`src/rtl/pkt_rd_pkg.sv`:
```
// -----------------------------------------------------------------------------
// pkt_rd_pkg
// Shared definitions for the packet read server: field widths, the read
// command layout, FSM state encoding, data-return FIFO depth and a helper
// for computing beat addresses.
// Widths: ADDR_W (buffer word address width, 8) and DATA_W (data beat
// width, 32).
// -----------------------------------------------------------------------------
package pkt_rd_pkg;

  localparam int ADDR_W = 8;
  localparam int DATA_W = 32;

  localparam int PORT_W     = 4;
  localparam int LEN_W      = 4;
  localparam int CMD_W      = ADDR_W + LEN_W + PORT_W + 1;
  localparam int STAT_W     = 16;
  localparam int FIFO_DEPTH = 2;
  localparam int FIFO_CNT_W = $clog2(FIFO_DEPTH + 1);

  // Command layout, MSB first: {addr, len, dst_port, drop}; drop is the LSB.
  typedef struct packed {
    logic [ADDR_W-1:0] addr;
    logic [LEN_W-1:0]  len;
    logic [PORT_W-1:0] dst_port;
    logic              drop;
  } cmd_t;

  typedef enum logic [1:0] {
    ST_IDLE  = 2'd0,
    ST_READ  = 2'd1,
    ST_DRAIN = 2'd2,
    ST_FREE  = 2'd3
  } state_e;

  // Address of beat idx of a packet starting at base; wraps at top of buffer.
  function automatic logic [ADDR_W-1:0] beat_addr(input logic [ADDR_W-1:0] base,
                                                  input logic [LEN_W-1:0]  idx);
    return base + ADDR_W'(idx);
  endfunction

endpackage

```
`src/rtl/pkt_rd_server_if.sv`:
```
// -----------------------------------------------------------------------------
// pkt_rd_server_if
// Bundles every non-clock/reset signal of pkt_rd_server. Signal names keep
// their direction prefix as seen from the server (i* = into server).
//   slave  : the server side
//   master : the environment side (command source, SRAM, data sink, free mgr)
// -----------------------------------------------------------------------------
interface pkt_rd_server_if;
  import pkt_rd_pkg::*;

  // Read command channel
  logic              iCmdVld;
  logic              oCmdRdy;
  logic [CMD_W-1:0]  iCmdPld;
  // Packet SRAM read port
  logic              oMemRe;
  logic [ADDR_W-1:0] oMemAddr;
  logic [DATA_W-1:0] iMemRdata;
  // Data return channel
  logic              oDataVld;
  logic              iDataRdy;
  logic [DATA_W:0]   oDataPld;
  logic [PORT_W-1:0] oDataDst;
  // Free-address channel
  logic              oFreeVld;
  logic              iFreeRdy;
  logic [ADDR_W-1:0] oFreeAddr;
  // Statistics
  logic [STAT_W-1:0] oPktCnt;
  logic [STAT_W-1:0] oDropCnt;

  modport slave (
    input  iCmdVld, iCmdPld, iMemRdata, iDataRdy, iFreeRdy,
    output oCmdRdy, oMemRe, oMemAddr, oDataVld, oDataPld, oDataDst,
           oFreeVld, oFreeAddr, oPktCnt, oDropCnt
  );

  modport master (
    output iCmdVld, iCmdPld, iMemRdata, iDataRdy, iFreeRdy,
    input  oCmdRdy, oMemRe, oMemAddr, oDataVld, oDataPld, oDataDst,
           oFreeVld, oFreeAddr, oPktCnt, oDropCnt
  );

endinterface

```
`src/rtl/pkt_rd_fifo.sv`:
```
// -----------------------------------------------------------------------------
// pkt_rd_fifo
// Two-entry FIFO whose head entry is a register driving the output directly,
// so a word pushed into an empty FIFO is visible the next cycle.
// Ports:
//   clk, rst  : clock, asynchronous active-high reset
//   push, din : write strobe and data
//   pop       : read strobe (ignored when empty)
//   out_vld   : head entry valid
//   out_data  : head entry data
//   cnt       : occupancy (0..2)
// A push while full without a pop is discarded; the caller's credit scheme
// guarantees that never happens.
// -----------------------------------------------------------------------------
module pkt_rd_fifo
  import pkt_rd_pkg::*;
#(
  parameter int W = 8
) (
  input  logic                  clk,
  input  logic                  rst,
  input  logic                  push,
  input  logic [W-1:0]          din,
  input  logic                  pop,
  output logic                  out_vld,
  output logic [W-1:0]          out_data,
  output logic [FIFO_CNT_W-1:0] cnt
);

  logic [W-1:0]          head_q, head_d;
  logic [W-1:0]          tail_q, tail_d;
  logic [FIFO_CNT_W-1:0] cnt_q, cnt_d;
  logic                  pop_ok;

  assign pop_ok = pop && (cnt_q != 2'd0);

  // Next-state for head/tail registers and occupancy.
  always_comb begin
    head_d = head_q;
    tail_d = tail_q;
    cnt_d  = cnt_q;
    case (cnt_q)
      2'd0: begin
        if (push) begin
          head_d = din;
          cnt_d  = 2'd1;
        end else begin
          cnt_d = 2'd0;
        end
      end
      2'd1: begin
        if (push && pop_ok) begin
          head_d = din;
        end else if (push) begin
          tail_d = din;
          cnt_d  = 2'd2;
        end else if (pop_ok) begin
          cnt_d = 2'd0;
        end else begin
          cnt_d = 2'd1;
        end
      end
      2'd2: begin
        if (pop_ok) begin
          head_d = tail_q;
          if (push) begin
            tail_d = din;
          end else begin
            cnt_d = 2'd1;
          end
        end else begin
          cnt_d = 2'd2;
        end
      end
      default: cnt_d = 2'd0;
    endcase
  end

  // FIFO storage and occupancy registers.
  always_ff @(posedge clk or posedge rst) begin
    if (rst) begin
      head_q <= '0;
      tail_q <= '0;
      cnt_q  <= '0;
    end else begin
      head_q <= head_d;
      tail_q <= tail_d;
      cnt_q  <= cnt_d;
    end
  end

  assign out_vld  = (cnt_q != 2'd0);
  assign out_data = head_q;
  assign cnt      = cnt_q;

endmodule

```
`src/rtl/pkt_rd_server.sv`:
```
// -----------------------------------------------------------------------------
// pkt_rd_server
// Single-channel packet-buffer read server. Accepts one read command at a
// time, fetches len+1 beats from the synchronous packet SRAM starting at the
// command address (wrapping at the top of the buffer), streams them out as
// {data, last} and then hands the start address back to the free manager.
// Dropped commands skip the SRAM and go straight to the free handshake.
// Ports:
//   iClk, iRst : clock, asynchronous active-high reset
//   bus        : pkt_rd_server_if.slave (command, SRAM, data, free, stats)
// Build option: PKT_RD_SRV_STAT_EN enables the 16-bit packet/drop counters;
// without it oPktCnt/oDropCnt are constant zero.
// -----------------------------------------------------------------------------
module pkt_rd_server
  import pkt_rd_pkg::*;
(
  input  logic            iClk,
  input  logic            iRst,
  pkt_rd_server_if.slave  bus
);

  state_e            state_q, state_d;
  cmd_t              cmd_q, cmd_d;
  logic [LEN_W-1:0]  beat_q, beat_d;
  logic              rd_vld_q, rd_vld_d;    // SRAM read issued last cycle
  logic              rd_last_q, rd_last_d;  // that read was beat N
  logic              rdy_q, rdy_d;

  logic                  fifo_pop;
  logic                  fifo_vld;
  logic [DATA_W:0]       fifo_data;
  logic [FIFO_CNT_W-1:0] fifo_cnt;
  logic [2:0]            credit_use;
  logic                  mem_re;
  logic                  last_issue;
  logic                  cmd_acc;
  logic                  last_acc;
  logic                  free_acc;

  assign fifo_pop = fifo_vld && bus.iDataRdy;
  assign last_acc = fifo_pop && fifo_data[0];
  assign cmd_acc  = rdy_q && bus.iCmdVld;
  assign free_acc = (state_q == ST_FREE) && bus.iFreeRdy;

  // Slots committed at the end of this cycle: occupancy after this cycle's
  // pop plus the read landing now. A read issued now lands next cycle, so
  // this must leave a free slot even if the sink stalls from then on.
  assign credit_use = 3'(fifo_cnt) + {2'b00, rd_vld_q} - {2'b00, fifo_pop};
  assign mem_re     = (state_q == ST_READ) && (credit_use < 3'(FIFO_DEPTH));
  assign last_issue = mem_re && (beat_q == cmd_q.len);

  // FSM next-state and command/beat bookkeeping.
  always_comb begin
    state_d   = state_q;
    cmd_d     = cmd_q;
    beat_d    = beat_q;
    rd_vld_d  = mem_re;
    rd_last_d = last_issue;
    case (state_q)
      ST_IDLE: begin
        if (cmd_acc) begin
          cmd_d   = cmd_t'(bus.iCmdPld);
          beat_d  = '0;
          state_d = bus.iCmdPld[0] ? ST_FREE : ST_READ;
        end else begin
          state_d = ST_IDLE;
        end
      end
      ST_READ: begin
        if (mem_re) begin
          beat_d  = beat_q + 4'd1;
          state_d = last_issue ? ST_DRAIN : ST_READ;
        end else begin
          state_d = ST_READ;
        end
      end
      ST_DRAIN: begin
        if (last_acc) begin
          state_d = ST_FREE;
        end else begin
          state_d = ST_DRAIN;
        end
      end
      ST_FREE: begin
        if (free_acc) begin
          state_d = ST_IDLE;
        end else begin
          state_d = ST_FREE;
        end
      end
      default: state_d = ST_IDLE;
    endcase
    // Ready is registered so it stays low throughout reset.
    rdy_d = (state_d == ST_IDLE);
  end

  // Control state registers.
  always_ff @(posedge iClk or posedge iRst) begin
    if (iRst) begin
      state_q   <= ST_IDLE;
      cmd_q     <= '0;
      beat_q    <= '0;
      rd_vld_q  <= 1'b0;
      rd_last_q <= 1'b0;
      rdy_q     <= 1'b0;
    end else begin
      state_q   <= state_d;
      cmd_q     <= cmd_d;
      beat_q    <= beat_d;
      rd_vld_q  <= rd_vld_d;
      rd_last_q <= rd_last_d;
      rdy_q     <= rdy_d;
    end
  end

  // SRAM data is captured the cycle after the read, tagged with its last flag.
  pkt_rd_fifo #(.W(DATA_W + 1)) u_fifo (
    .clk      (iClk),
    .rst      (iRst),
    .push     (rd_vld_q),
    .din      ({bus.iMemRdata, rd_last_q}),
    .pop      (fifo_pop),
    .out_vld  (fifo_vld),
    .out_data (fifo_data),
    .cnt      (fifo_cnt)
  );

  assign bus.oCmdRdy   = rdy_q;
  assign bus.oMemRe    = mem_re;
  assign bus.oMemAddr  = beat_addr(cmd_q.addr, beat_q);
  assign bus.oDataVld  = fifo_vld;
  assign bus.oDataPld  = fifo_data;
  assign bus.oDataDst  = cmd_q.dst_port;
  assign bus.oFreeVld  = (state_q == ST_FREE);
  assign bus.oFreeAddr = cmd_q.addr;

`ifdef PKT_RD_SRV_STAT_EN
  logic [STAT_W-1:0] pkt_cnt_q, pkt_cnt_d;
  logic [STAT_W-1:0] drop_cnt_q, drop_cnt_d;

  // Counters advance on the free handshake; they wrap naturally.
  always_comb begin
    pkt_cnt_d  = pkt_cnt_q;
    drop_cnt_d = drop_cnt_q;
    if (free_acc) begin
      if (cmd_q.drop) begin
        drop_cnt_d = drop_cnt_q + 16'd1;
      end else begin
        pkt_cnt_d = pkt_cnt_q + 16'd1;
      end
    end else begin
      pkt_cnt_d  = pkt_cnt_q;
    end
  end

  // Statistics registers.
  always_ff @(posedge iClk or posedge iRst) begin
    if (iRst) begin
      pkt_cnt_q  <= '0;
      drop_cnt_q <= '0;
    end else begin
      pkt_cnt_q  <= pkt_cnt_d;
      drop_cnt_q <= drop_cnt_d;
    end
  end

  assign bus.oPktCnt  = pkt_cnt_q;
  assign bus.oDropCnt = drop_cnt_q;
`else
  assign bus.oPktCnt  = '0;
  assign bus.oDropCnt = '0;
`endif

endmodule

```
`src/flat_wrapper.sv`:
```
// flat-port wrapper written by rule: the top's interface ports become plain ports
module pkt_rd_server_flat import pkt_rd_pkg::*;
  (iClk, iRst, bus_iCmdVld, bus_iCmdPld, bus_iMemRdata, bus_iDataRdy, bus_iFreeRdy, bus_oCmdRdy, bus_oMemRe, bus_oMemAddr, bus_oDataVld, bus_oDataPld, bus_oDataDst, bus_oFreeVld, bus_oFreeAddr, bus_oPktCnt, bus_oDropCnt);
  pkt_rd_server_if bus_i ();
  input  logic iClk;
  input  logic iRst;
  input wire logic [$bits(bus_i.iCmdVld)-1:0] bus_iCmdVld;
  input wire logic [$bits(bus_i.iCmdPld)-1:0] bus_iCmdPld;
  input wire logic [$bits(bus_i.iMemRdata)-1:0] bus_iMemRdata;
  input wire logic [$bits(bus_i.iDataRdy)-1:0] bus_iDataRdy;
  input wire logic [$bits(bus_i.iFreeRdy)-1:0] bus_iFreeRdy;
  output wire logic [$bits(bus_i.oCmdRdy)-1:0] bus_oCmdRdy;
  output wire logic [$bits(bus_i.oMemRe)-1:0] bus_oMemRe;
  output wire logic [$bits(bus_i.oMemAddr)-1:0] bus_oMemAddr;
  output wire logic [$bits(bus_i.oDataVld)-1:0] bus_oDataVld;
  output wire logic [$bits(bus_i.oDataPld)-1:0] bus_oDataPld;
  output wire logic [$bits(bus_i.oDataDst)-1:0] bus_oDataDst;
  output wire logic [$bits(bus_i.oFreeVld)-1:0] bus_oFreeVld;
  output wire logic [$bits(bus_i.oFreeAddr)-1:0] bus_oFreeAddr;
  output wire logic [$bits(bus_i.oPktCnt)-1:0] bus_oPktCnt;
  output wire logic [$bits(bus_i.oDropCnt)-1:0] bus_oDropCnt;
  assign bus_i.iCmdVld = bus_iCmdVld;
  assign bus_i.iCmdPld = bus_iCmdPld;
  assign bus_i.iMemRdata = bus_iMemRdata;
  assign bus_i.iDataRdy = bus_iDataRdy;
  assign bus_i.iFreeRdy = bus_iFreeRdy;
  assign bus_oCmdRdy = bus_i.oCmdRdy;
  assign bus_oMemRe = bus_i.oMemRe;
  assign bus_oMemAddr = bus_i.oMemAddr;
  assign bus_oDataVld = bus_i.oDataVld;
  assign bus_oDataPld = bus_i.oDataPld;
  assign bus_oDataDst = bus_i.oDataDst;
  assign bus_oFreeVld = bus_i.oFreeVld;
  assign bus_oFreeAddr = bus_i.oFreeAddr;
  assign bus_oPktCnt = bus_i.oPktCnt;
  assign bus_oDropCnt = bus_i.oDropCnt;
  pkt_rd_server u_core (.iClk(iClk), .iRst(iRst), .bus(bus_i));
endmodule
```
`config.mk`:
```
export PLATFORM = ihp-sg13g2
export DESIGN_NAME = pkt_rd_server_flat
export DESIGN_NICKNAME = d
export VERILOG_FILES = /design/src/rtl/pkt_rd_pkg.sv /design/src/rtl/pkt_rd_server_if.sv /design/src/rtl/pkt_rd_fifo.sv /design/src/rtl/pkt_rd_server.sv /design/src/flat_wrapper.sv
export SDC_FILE = /design/constraint.sdc
export NUM_CORES = 1
export LEC_CHECK = 0
export BUFFER_PORTS_ARGS = -buffer_cell sg13g2_buf_2
export CORE_MARGIN = 25
export CORE_UTILIZATION = 40
export CTS_BUF_LIST = sg13g2_buf_2 sg13g2_buf_4 sg13g2_buf_8
export CTS_CLUSTER_SIZE = 6
export DETAILED_ROUTE_END_ITERATION = 6
export PLACE_DENSITY_LB_ADDON = 0.1
export SLEW_MARGIN = 10
export SYNTH_ARGS = -nofsm -noshare
export SYNTH_HDL_FRONTEND = slang
export SYNTH_SLANG_ARGS = --single-unit
```
`constraint.sdc`:
```
create_clock -name iClk -period 2.9 [get_ports iClk]
set_input_delay 0.145 -clock iClk [delete_from_list [all_inputs] [get_ports iClk]]
set_output_delay 0.145 -clock iClk [all_outputs]
set_load 0.01 [all_outputs]
```
# After elaboration in Yosys (flattened, before gate mapping)
# Index checks and enable logic that the tools add are counted.
[word_totals]
ff_bits = 93
latch_bits = 0
ramBits = 0
romBits = 0
in_bits = 54
elab_cells = 74
memories = 0
[classes]
addsub = 4
mul = 0
div_mod_pow = 0
order_cmp = 1
n_eq_ne = 13
shift = 0
muxes = 25
bitwise = 0
n_reduce_logical = 20
[ops]
columns = ["op", "count"]
rows = [
  ["$mux W33", 6],
  ["$pmux W33 S3", 1],
  ["$pmux W33 S2", 1],
  ["$mux W2", 9],
  ["$add A8 B4 Y8", 1],
  ["$logic_and A1 B1 Y1", 8],
  ["$mux W4", 2],
  ["$pmux W2 S4", 1],
  ["$pmux W4 S2", 1],
  ["$eq A2 B2 Y1 const B", 3],
  ["$logic_not A2 Y1", 3],
  ["$ne A2 B1 Y1 const B", 3],
  ["$ne A2 B2 Y1 const B", 3],
  ["$pmux W2 S3", 1],
  ["$reduce_and A3 Y1", 2],
  ["$reduce_bool A2 Y1", 3],
  ["$add A4 B1 Y4 const B", 1],
  ["$eq A2 B1 Y1 const B", 2],
  ["$eq A4 B4 Y1", 1],
  ["$reduce_and A2 Y1", 2],
  ["$reduce_and A4 Y1", 1],
  ["$add A2 B1 Y3", 1],
  ["$lt A3 B2 Y1 const B", 1],
  ["$mux W1", 3],
  ["3 further kinds", 3],
]

# Longest topological paths before layout
# Gate-level depths: netlist of the first run.
[depth]
depth_word = 10
depth_mapped = 9
mapped_depth_nobuf = 6

# Modules after synthesis
# Synthesis of the first run repeated with hierarchy kept, for this count alone.
[unflattened]
hier_cells = 363
area_unflattened_um2 = 8228.2
[by_module_without_submodules]
columns = ["mod", "instances", "cells_each", "area_each_um2", "seq_area_each_um2"]
rows = [
  ["pkt_rd_fifo", 1, 200, 5611.9, 3331.2],
  ["pkt_rd_server", 1, 163, 2616.3, 1224.7],
]

# Worst setup path before layout of the first run
# OpenSTA, ideal clock, no wires.
[synth_path]
path_kind = "flip-flop to output port"
from = "reg u_core.beat_q[0]"
to = "out bus_oMemAddr[7]"
t_arrival_ps = 929
required_time_ps = 2755
path_slack_ps = 1826
path_stages_with_launch = 7
path_cell_list = "dfrbpq_1 > buf_16 > a22oi_1 > nor4_1 > nor4_2 > nor3_2 > xor2_1"
[synth_via]
elab_chain_len = 1
[synth_rtl]
columns = ["element", "line_no", "source"]
rows = [
  ["start: declaration", "pkt_rd_server.sv:24", "logic [LEN_W-1:0] beat_q, beat_d;"],
  ["start signal: assignment", "pkt_rd_server.sv:109", "beat_q <= beat_d;"],
  ["$add A8 B4 Y8", "pkt_rd_pkg.sv:39", "return base + ADDR_W'(idx);"],
  ["end: declaration", "flat_wrapper.sv:14", "output wire logic [$bits(bus_i.oMemAddr)-1:0] bus_oMemAddr;"],
]
# No other way between the ends.

# Final worst setup path of the first run
[layout_path]
from = "reg u_core.u_fifo.cnt_q[1], in the netlist u_core.u_fifo.cnt[1]"
to = "reg u_core.u_fifo.tail_q[19]"
[layout_via]
elab_chain_len = 6
elab_cells_between_ends = 11
[layout_rtl]
columns = ["element", "line_no", "source"]
rows = [
  ["start: declaration", "pkt_rd_fifo.sv:32", "logic [FIFO_CNT_W-1:0] cnt_q, cnt_d;"],
  ["start signal: assignment", "pkt_rd_fifo.sv:88", "cnt_q <= cnt_d;"],
  ["$reduce_bool A2 Y1", "pkt_rd_fifo.sv:35, pkt_rd_fifo.sv:92", ""],
  ["$logic_and A1 B1 Y1", "pkt_rd_server.sv:40", "assign fifo_pop = fifo_vld && bus.iDataRdy;"],
  ["$logic_and A1 B1 Y1", "pkt_rd_fifo.sv:35", "assign pop_ok = pop && (cnt_q != 2'd0);"],
  ["$logic_and A1 B1 Y1", "pkt_rd_fifo.sv:52", "if (push && pop_ok) begin"],
  ["$ne A2 B2 Y1 (no source line)", "--", ""],
  ["$reduce_and A3 Y1 (no source line)", "--", ""],
  ["end signal: assignment", "pkt_rd_fifo.sv:87", "tail_q <= tail_d;"],
  ["end: declaration", "pkt_rd_fifo.sv:31", "logic [W-1:0] tail_q, tail_d;"],
]
# Several ways; a longest one is shown, not always the timed one.
# A chain may end at the register's enable or synchronous reset.

==> results of run 1 <==
power by group through the flow:
stage	Sequential [mW]	Clock [mW]	Combinational (mW)
5_1_grt	2.88	0.808	1.53
3_3_place_gp	2.84	0	1.36
6_report	2.82	0.741	1.35
3_5_place_dp	2.84	0	1.38
2_1_floorplan	2.82	0	0.932
4_1_cts	2.83	0.765	1.39
worst register-to-register path, stage delays in order, from the launching register on:
cell and delay (ns):
dfrbpq_1 0.20, buf_1 0.11, nand2_1 0.07, nor2_1 0.04, o21ai_1 0.27, buf_1 0.26, buf_1 0.26, mux2_1 0.21
cell families (layout without fill, tap and decap cells):
group                     Yosys count  in the layout  synth area share
and+or+nand+nor                   119            119             0.124
AOI/OAI and AO/OA                  93             93             0.105
DFF                                93             93             0.553
buffers and inverters              79            183            0.0890
muxes                              47             47             0.104
xor gates and xnor gates           14             14            0.0247
other                               1             32          0.000881
placed cells by master (no fill, tap or decap), types with 3 or more instances in the layout:
master / instances
buf_2: 111
xor2_1: 5
or2_1: 3
mux2_1: 47
inv_1: 10
o21ai_1: 47
a21o_1: 5
nor2b_1: 38
a21oi_1: 37
tielo: 32
a22oi_1: 4
buf_8: 17
nor2_1: 7
dfrbpq_1: 93
nor4_1: 3
xnor2_1: 9
nand2b_1: 4
nor3_1: 3
buf_1: 44
nand2_1: 50
cell type report:
type,instances,area (sq um)
inverter,8,45.4
timing repair buffer,155,1330
clock inverter,3,16.3
multi-input combinational,273,2940
tie,32,232
clock buffer,17,401
sequential,93,4560
fill,1201,10500
layer usage:
| metal | routed length, um | up-vias | global-route usage |
|---|---|---|---|
| Metal5 | 1 | - | 0 |
| Metal4 | 99 | 2 | 0 |
| Metal3 | 8100 | 27 | 0.105 |
| Metal2 | 8100 | 1430 | 0.135 |
| Metal1 | - | 1765 | - |
metrics by stage:
step,hold WS [ns],cells,cell area [sq um],utilization
after floorplan,0.241,477,8460,-
after global placement,0.271,561,9100,0.455
after detailed placement,0.276,561,9100,0.455
after CTS,0.0562,581,9520,0.476
after global routing,0.0608,581,9520,0.476
final,0.0760,581,9520,0.476
sequential cells by signal, indices dropped and copies added, names as in the netlist:
name                    flops
u_core.u_fifo.out_data     33
u_core.u_fifo.tail_q       33
u_core.bus.oFreeAddr        8
u_core.beat_q               4
u_core.bus.oDataDst         4
u_core.cmd_q                4
u_core.state_q              2
u_core.u_fifo.cnt           2
u_core.bus.oCmdRdy          1
u_core.rd_last_q            1
u_core.rd_vld_q             1
final timing paths:
path,startpoint,to,slack (ns),depth (start not counted)
setup / recovery,u_core.u_fifo.cnt[1]$_DFFE_PP0P_,u_core.u_fifo.tail_q[19]$_DFFE_PP0P_,1.35,7
hold / removal,bus_iCmdPld[14],u_core.bus.oFreeAddr[5]$_DFFE_PP0P_,0.08,3
setup reg to reg,u_core.u_fifo.cnt[1]$_DFFE_PP0P_,u_core.u_fifo.tail_q[19]$_DFFE_PP0P_,1.35,7
hold reg to reg,u_core.u_fifo.out_data[10]$_DFFE_PP0P_,u_core.u_fifo.out_data[10]$_DFFE_PP0P_,0.28,2
max in group asynchronous,iRst,u_core.u_fifo.tail_q[23]$_DFFE_PP0P_,1.91,5
min in group asynchronous,iRst,u_core.u_fifo.tail_q[15]$_DFFE_PP0P_,0.35,3
==> metrics.txt, run 1 <==
Syn Area/Cell=18.5 sq um; P per Cell Area=515 nW/um^2; CTS tree=built; family with the most delay on the worst path=buffers and inverters; CP required=3.01 ns; layout cell share with drive strength beyond 1=0.227; cts repair resizes=0; Top Ports=143; CTS root buf=buf_8; Seq pwr share=0.574; total die area=37500 sq um; Yosys top cell area share=0.553; vias in the first global route=3569; internal power=3.67 mW; synthesized instance count=446; fin. max-slew vios=0; Worst Hold Class=in -> reg; clock slew at reported path FFs=0.03 ns; Pre-antenna DRT Iters=4; Yosys Warn Count=1; CP peak stage delay=0.27 ns; gr ovfl total=0; Post-CTS Setup Bufs=0; Final Cycle Share=0.534; Tmin final=1.55 ns; first-pass GRT wire length=24.5 mm; via count=3224; final hold violations=0; Synth Cell Area=8240 sq um; switch share=0.251; Rows=37; Crit. End Element=register; Initial Util=0.412; Final nets=634; n_diodes=0; Critical Path Most Common Cell=buf_1; crit path max fanout=8; top cell type by total area after synthesis=dfrbpq_1; most common cell in the netlist=dfrbpq_1; post-synthesis sequential area ratio=0.553; distinct cell type count after synthesis=31; max-fanout violation count=1; number of routed nets with antenna violations=0; Longest Clk Path Bufs=2; Remaining DRCs=0; number of synthesized register bits=93; WL/cell=28.1 um; Max Cap Viol=0; DRT iter0 DRCs=roughly 150; synth top area cells=dfrbpq_1, mux2_1, o21ai_1, buf_1, nand2_1; CP cell instances=buf_1 -> nand2_1 -> nor2_1 -> o21ai_1 -> buf_1 -> buf_1 -> mux2_1; Final HPWL DP=13.3 mm; Achievable Freq=646 MHz; Core Box Area=20000 sq um; leakage power total=704 nW; final setup violating endpoints=0; GRT Util Overall=0.0594; RSZ-0062 raised after global routing=false; die width=194 um; n_taps=0; # clock sinks=93; Peak VDD IR=6.81 mV; clock skew=0.00423 ns; main flop type after synthesis=dfrbpq_1; commonest cells in the netlist=dfrbpq_1, buf_1, nand2_1, mux2_1, o21ai_1; Synth-to-Final Area Change=15.5%; run status=finished, violations left; setup TNS=0 ns; worst slack at placement=1.31 ns; CP Launch Type=register; data arrival time of the worst path=~1.7 ns; violated checks=max-fanout violations; DR vias/cell=approximately 5.5; total wire length=16.3 mm; # hold bufs at CTS=0; Port Buffers=110; Worst-Margin Slew=0.326 ns; pin count of the biggest net entering global routing=17; Clock Latency Late Sink=0.23 ns; gpl congestion=0.541; sw power=roughly 1.2 mW; critical path buffer and inverter count=3; Logic pwr share=0.275; critical path type=reg -> reg; total CTS buffers=17; Power, Total=4.91 mW; H-tree levels=4; Final WS setup=1.35 ns; CP max stage cell=o21ai_1; initial antenna violation count=0; clock share of power=0.151; Slew HR=0.870; Die H=roughly 190 um
(Power assumes the default switching activity.)
==> run 2: changes to the inputs <==
==> constraint.sdc (replaced) <==
create_clock -name iClk -period 1.5 [get_ports iClk]
set_input_delay 0.075 -clock iClk [delete_from_list [all_inputs] [get_ports iClk]]
set_output_delay 0.075 -clock iClk [all_outputs]
set_load 0.01 [all_outputs]
==> metrics.txt, run 2 (synthesis gave the netlist of run 1 again) <==
DRT iter0 DRCs=103 (-30%); max-fanout violation count=1 (unchanged); final hold violations=0 (unchanged); DR vias/cell=5.53 (-0.32%); setup TNS=0 ns (unchanged); WL/cell=27.8 um (-1.0%); number of routed nets with antenna violations=0 (unchanged); clock skew=0.00471 ns (+0.000486 ns); Rows=37 (unchanged); vias in the first global route=3659 (+2.5%); CP Launch Type=register; total wire length=16.8 mm (+3.2%); Final nets=659 (+3.9%); violated checks=max-fanout violations; via count=3352 (+4.0%); fin. max-slew vios=0 (unchanged); commonest non-fill, non-tap cell in the layout=buf_2; internal power=7.17 mW (+95%); Initial Util=0.412 (unchanged); gpl congestion=0.553 (+2.3%); critical path type=reg -> out; Clock Latency Late Sink=0.23 ns (about the same); total CTS buffers=17 (unchanged); reg2reg end=u_core.u_fifo.tail_q[16]$_DFFE_PP0P_; Peak VDD IR=5.33 mV (-22%); pin count of the biggest net entering global routing=17 (unchanged); data arrival time of the worst path=1.28 ns (-0.38 ns); crit path max fanout=8 (unchanged); Final Hold Slack=0.0384 ns (-0.0377 ns); total die area=37500 sq um (unchanged); Reg2Reg Depth=5 (-2); Max Cap Viol=0 (unchanged); run status=finished, violations left; Final HPWL DP=13.6 mm (+1.8%); H-tree levels=4 (unchanged); RSZ-0062 raised after global routing=false; sw power=2.43 mW (+97%); CTS root buf=buf_8; first-pass GRT wire length=24.9 mm (+1.6%); Power, Total=9.61 mW (+96%); clock share of power=0.150 (about the same); P per Cell Area=971 nW/um^2 (+88%); CTS tree=built; Seq pwr share=0.566 (-0.008); r2r startpoint=u_core.u_fifo.cnt[0]$_DFFE_PP0P_; hold_sp=bus_iCmdPld[2]; Final Cycle Share=0.903; # clock sinks=93 (unchanged); Core Box Area=20000 sq um (unchanged); Top Ports=143 (unchanged); die width=194 um (unchanged); GRT Util Overall=0.0604 (+0.000977); Worst Hold Class=in -> reg; Die H=194 um (unchanged); Remaining DRCs=0 (unchanged); Synth-to-Final Area Change=20.1%; multi-input logic area=2950 sq um (+0.37%); Worst-Margin Slew=0.396 ns (+0.0704 ns); switch share=0.253 (+0.00159); Longest Clk Path Bufs=2 (unchanged); initial antenna violation count=0 (unchanged); Logic pwr share=0.284 (+0.009); hold path endpoint=u_core.bus.oDataDst[1]$_DFFE_PP0P_; clock slew at reported path FFs=0.03 ns (about the same); gr ovfl total=0 (unchanged); CP required=1.42 ns (-1.59 ns); layout cell share with drive strength beyond 1=0.244 (+0.0170); n_diodes=0 (unchanged); most frequent cells in the layout=buf_2, dfrbpq_1, nand2_1, o21ai_1, mux2_1; R2R Setup Slk=0.20 ns (-1.15 ns); Achievable Freq=738 MHz; Pre-antenna DRT Iters=4 (unchanged); Crit. End Element=output port; # fillers=1155 (-3.8%); leakage power total=693 nW (-1.7%); Slew HR=0.842 (-0.0281); Tmin final=1.36 ns; Port Buffers=110 (unchanged); n_taps=0 (unchanged); final setup violating endpoints=0 (unchanged); FF+latch area=4560 sq um (about the same); worst hold path depth=2 (-1)
-- run 2: cell count changes in the layout (fill, tap and decap cells not counted), sizes merged --
cell / before / now
dlygate4sd3: 0 / 13
buf: 172 / 184
-- run 2: power groups by stage --
stage / registers (mW) / logic [mW] / clock network, mW
3_3_place_gp: 5.46 / 2.71 / 0
3_5_place_dp: 5.48 / 2.74 / 0
2_1_floorplan: 5.44 / 1.80 / 0
6_report: 5.44 / 2.73 / 1.44
4_1_cts: 5.46 / 2.76 / 1.49
5_1_grt: 5.56 / 3.06 / 1.58
-- run 2: area by class of cell --
class | count | share of cell area
clock buffer | 17 | 0.0405
clock inverter | 3 | 0.00165
inverter | 8 | 0.00477
multi-input combinational | 273 | 0.299
sequential | 93 | 0.461
tie | 32 | 0.0235
timing repair buffer | 180 | 0.170
-- run 2: how the worst max path moves through the flow --
stage          slack, ns  depth (start not counted)                                   end                                start
2_1_floorplan       0.41                          1          u_core.beat_q[0]$_DFFE_PP0P_                                 iRst
3_3_place_gp        0.22                          5  u_core.u_fifo.tail_q[17]$_DFFE_PP0P_     u_core.u_fifo.cnt[0]$_DFFE_PP0P_
3_5_place_dp        0.17                          5  u_core.u_fifo.tail_q[16]$_DFFE_PP0P_     u_core.u_fifo.cnt[0]$_DFFE_PP0P_
4_1_cts             0.07                          6                       bus_oMemAddr[7]         u_core.beat_q[1]$_DFFE_PP0P_
5_1_grt            0.005                          6                       bus_oMemAddr[7]  u_core.bus.oFreeAddr[1]$_DFFE_PP0P_
6_report            0.14                          6                       bus_oMemAddr[6]         u_core.beat_q[1]$_DFFE_PP0P_
-- run 2: per-layer routing --
metal	vias to the layer above	share of wire	wire length (um)	global-route usage
Metal1	1823	-	-	-
Metal2	1511	0.50	8370	0.136
Metal3	18	0.50	8350	0.108
Metal4	0	0.0067	112	0
Metal5	-	0	0	0
-- run 2: per-stage QoR --
step	util	area (sq um)	std cells	setup WS, ns
finish	0.495	9890	606	0.145
global route	0.495	9890	606	0.00500
CTS	0.484	9690	593	0.0713
detailed placement	0.462	9240	571	0.167
global placement	0.462	9240	571	0.223
floorplan	-	8470	477	0.405
-- run 2: critical path, cell delays in order (launching register included) --
cell      delay, ns
dfrbpq_2       0.22
a22oi_1        0.19
nor4_1         0.11
nor4_2         0.24
or2_1          0.13
a21oi_1        0.07
buf_2          0.10
-- run 2: what timing repair did --
item | 4_1_cts | 5_1_grt
hold endpoints to repair | 2 | 11
hold buffers | 2 | 11
setup buffers | 0 | 2
endpoints found under the setup margin | 0 | 2
resized for setup | 0 | 3
==> run 3: changes to the inputs <==
--- a/config.mk
+++ b/config.mk
@@ -5,6 +5,7 @@
 export SDC_FILE = /design/constraint.sdc
 export NUM_CORES = 1
 export LEC_CHECK = 0
+export ABC_AREA = 1
 export BUFFER_PORTS_ARGS = -buffer_cell sg13g2_buf_2
 export CORE_MARGIN = 25
 export CORE_UTILIZATION = 40
@@ -15,4 +16,5 @@
 export SLEW_MARGIN = 10
 export SYNTH_ARGS = -nofsm -noshare
 export SYNTH_HDL_FRONTEND = slang
+export SYNTH_HIERARCHICAL = 1
 export SYNTH_SLANG_ARGS = --single-unit
==> metrics.txt, run 3 <==
run status=finished, violations left; violated checks=max-fanout violations; first-pass GRT wire length=29.4 mm (+18%); crit path max fanout=8 (unchanged); Power, Total=10.2 mW (+6.3%); Worst Hold Class=in -> reg; Yosys Warn Count=5 (+4); Pre-antenna DRT Iters=4 (unchanged); Clock Latency Late Sink=0.23 ns (about the same); Crit. End Element=register; Synth-to-Final Area Change=15.9%; final hold violations=0 (unchanged); Final Cycle Share=0.905 (+0.00121); Remaining DRCs=0 (unchanged); Achievable Freq=737 MHz (-0.13%); Final nets=789 (+20%); internal power=7.22 mW (+0.66%); CP peak stage delay=0.24 ns (about the same); CTS root buf=buf_8; Rows=39 (+5.4%); setup TNS=0 ns (unchanged); P per Cell Area=977 nW/um^2 (+0.61%); Initial Util=0.410 (-0.00200); clock skew=0.00238 ns (-0.00233 ns); critical path buffer and inverter count=4 (+3); total die area=40100 sq um (+7.0%); commonest non-fill, non-tap cell in the layout=buf_2; Peak VDD IR=13.7 mV (+160%); Reg2Reg Depth=10 (+5); vias in the first global route=4329 (+18%); worst slack at placement=0.0680 ns (-0.0991 ns); Port Buffers=110 (unchanged); CP Launch Type=register; n_taps=0 (unchanged); Longest Clk Path Bufs=2 (unchanged); CP required=1.61 ns (+0.19 ns); Tmin final=1.36 ns (+0.00182 ns); hold_sp=bus_iCmdPld[16]; switch share=0.293 (+0.0398); Non-Filler Instances=736 (+21%); Die H=200 um (+3.4%); number of routed nets with antenna violations=0 (unchanged); sw power=2.99 mW (+23%); Seq pwr share=0.531 (-0.035); DR vias/cell=5.34 (-3.4%); WL/cell=26.5 um (-4.7%); synth top area cells=dfrbpq_1, nand2_1, nand2_2, nand3_1, buf_1; Top Ports=143 (unchanged); max-fanout violation count=1 (unchanged); pin count of the biggest net entering global routing=17 (unchanged); Synth Cell Area=9020 sq um (+9.5%); gr ovfl total=0 (unchanged); total wire length=19.5 mm (+16%); most common cell in the netlist=nand2_1; Syn Area/Cell=15.4 sq um (-17%); distinct cell type count after synthesis=25 (-19%); CP cell instances=inv_2 -> nand2_1 -> nand2_2 -> inv_2 -> nand3_1 -> buf_2 -> nand2_2 -> buf_2 -> nand2_1 -> nand2_1; Slew HR=0.901 (+0.0586); Levels on crit path=10 (+4); Final HPWL DP=15.6 mm (+15%); CP max stage cell=dfrbpq_1; DRT iter0 DRCs=118 (+15%); fin. max-slew vios=0 (unchanged); via count=3931 (+17%); leakage power total=775 nW (+12%); GRT Util Overall=0.0666 (+0.00617); gpl congestion=0.580 (+4.8%); Worst-Margin Slew=0.249 ns (-0.147 ns); total CTS buffers=17 (unchanged); H-tree levels=4 (unchanged); RSZ-0062 raised after global routing=false; post-synthesis sequential area ratio=0.505 (-0.0478); layout cell share with drive strength beyond 1=0.313 (+0.0683); # hold bufs at CTS=0 (-2); synthesized instance count=586 (+31%); final setup violating endpoints=0 (unchanged); clock slew at reported path FFs=0.03 ns (about the same); Yosys top cell area share=0.505 (-0.0478); critical path type=reg -> reg; number of synthesized register bits=93 (unchanged); # clock sinks=93 (unchanged); CTS tree=built; placed cell count=713 (+25%); worst hold path depth=3 (+1); n_diodes=0 (unchanged); Max Cap Viol=0 (unchanged); Logic pwr share=0.326 (+0.042); data arrival time of the worst path=1.47 ns (+0.19 ns); top cell type by total area after synthesis=dfrbpq_1; Critical Path Start=u_core/u_fifo/cnt[1]$_DFFE_PP0P_; Critical Path Most Common Cell=nand2_1; initial antenna violation count=0 (unchanged); Core Box Area=22000 sq um (+10%); die width=200 um (+3.4%); family with the most delay on the worst path=simple AND/OR/NAND/NOR gates; main flop type after synthesis=dfrbpq_1; r2r startpoint=u_core/u_fifo/cnt[1]$_DFFE_PP0P_; most frequent cells in the layout=buf_2, nand2_1, dfrbpq_1, nand2_2, nand3_1; clock share of power=0.143 (-0.007); Final WS setup=0.143 ns (-0.00182 ns); commonest cells in the netlist=nand2_1, dfrbpq_1, nand2_2, nand3_1, buf_1
[run 3: worst reg2reg max path, stage by stage (launching register included)]
cell	delay, ns
dfrbpq_1	0.24
inv_2	0.07
nand2_1	0.07
nand2_2	0.07
inv_2	0.07
nand3_1	0.16
buf_2	0.17
nand2_2	0.13
buf_2	0.16
nand2_1	0.07
nand2_1	0.04
[run 3: cells by family after synthesis]
| family | count (synthesis) | share of synthesized area |
|---|---|---|
| xor gates and xnor gates | 15 | 0.0241 |
| muxes | 13 | 0.0262 |
| AOI/OAI and AO/OA | 47 | 0.0487 |
| buffers and inverters | 129 | 0.114 |
| and+or+nand+nor | 288 | 0.281 |
| other | 1 | 0.000805 |
| DFF | 93 | 0.505 |
[run 3: path summary, 6_finish.rpt]
kind / to / slack [ns]
setup reg to reg: u_core/u_fifo/out_data[28]$_DFFE_PP0P_ / 0.14
max in group asynchronous: u_core/u_fifo/out_data[4]$_DFFE_PP0P_ / 0.85
hold / removal: u_core/bus.oFreeAddr[7]$_DFFE_PP0P_ / 0.02
min in group asynchronous: u_core/rd_vld_q$_DFF_PP0_ / 0.15
hold reg to reg: u_core/u_fifo/tail_q[5]$_DFFE_PP0P_ / 0.28
setup / recovery: u_core/u_fifo/out_data[28]$_DFFE_PP0P_ / 0.14
[run 3: what timing repair did]
item / CTS / global route
gates resized for setup: 0 / 7
endpoints found under the setup margin: 0 / 54
setup buffers: 0 / 3
[run 3: power by group through the flow]
stage	Combinational, mW	Clock [mW]	Sequential (mW)
after floorplan	2.24	0	5.42
after global placement	3.31	0	5.44
after detailed placement	3.36	0	5.47
after CTS	3.37	1.51	5.44
after global routing	3.77	1.59	5.52
final	3.33	1.46	5.42
[run 3: metal layers]
layer   routed length, um  GRT usage
Metal5                  1          0
Metal4                130          0
Metal3               9420      0.117
Metal2               9930      0.153
[run 3: area by class of cell]
class	instances	area [sq um]
clock buffers	17	401
clock inverters	3	16.3
fillers	1348	11600
inverters	54	316
multi-input cells	363	3430
flip-flops and latches	93	4560
tie cells	32	232
repair buffers	174	1510
[run 3: metrics by stage]
step	util	cell area, sq um	hold slack [ns]
after floorplan	-	9240	0.184
after global placement	0.455	10000	0.251
after detailed placement	0.455	10000	0.265
after CTS	0.474	10400	0.00236
after global routing	0.475	10500	0.00722
final	0.475	10500	0.0211
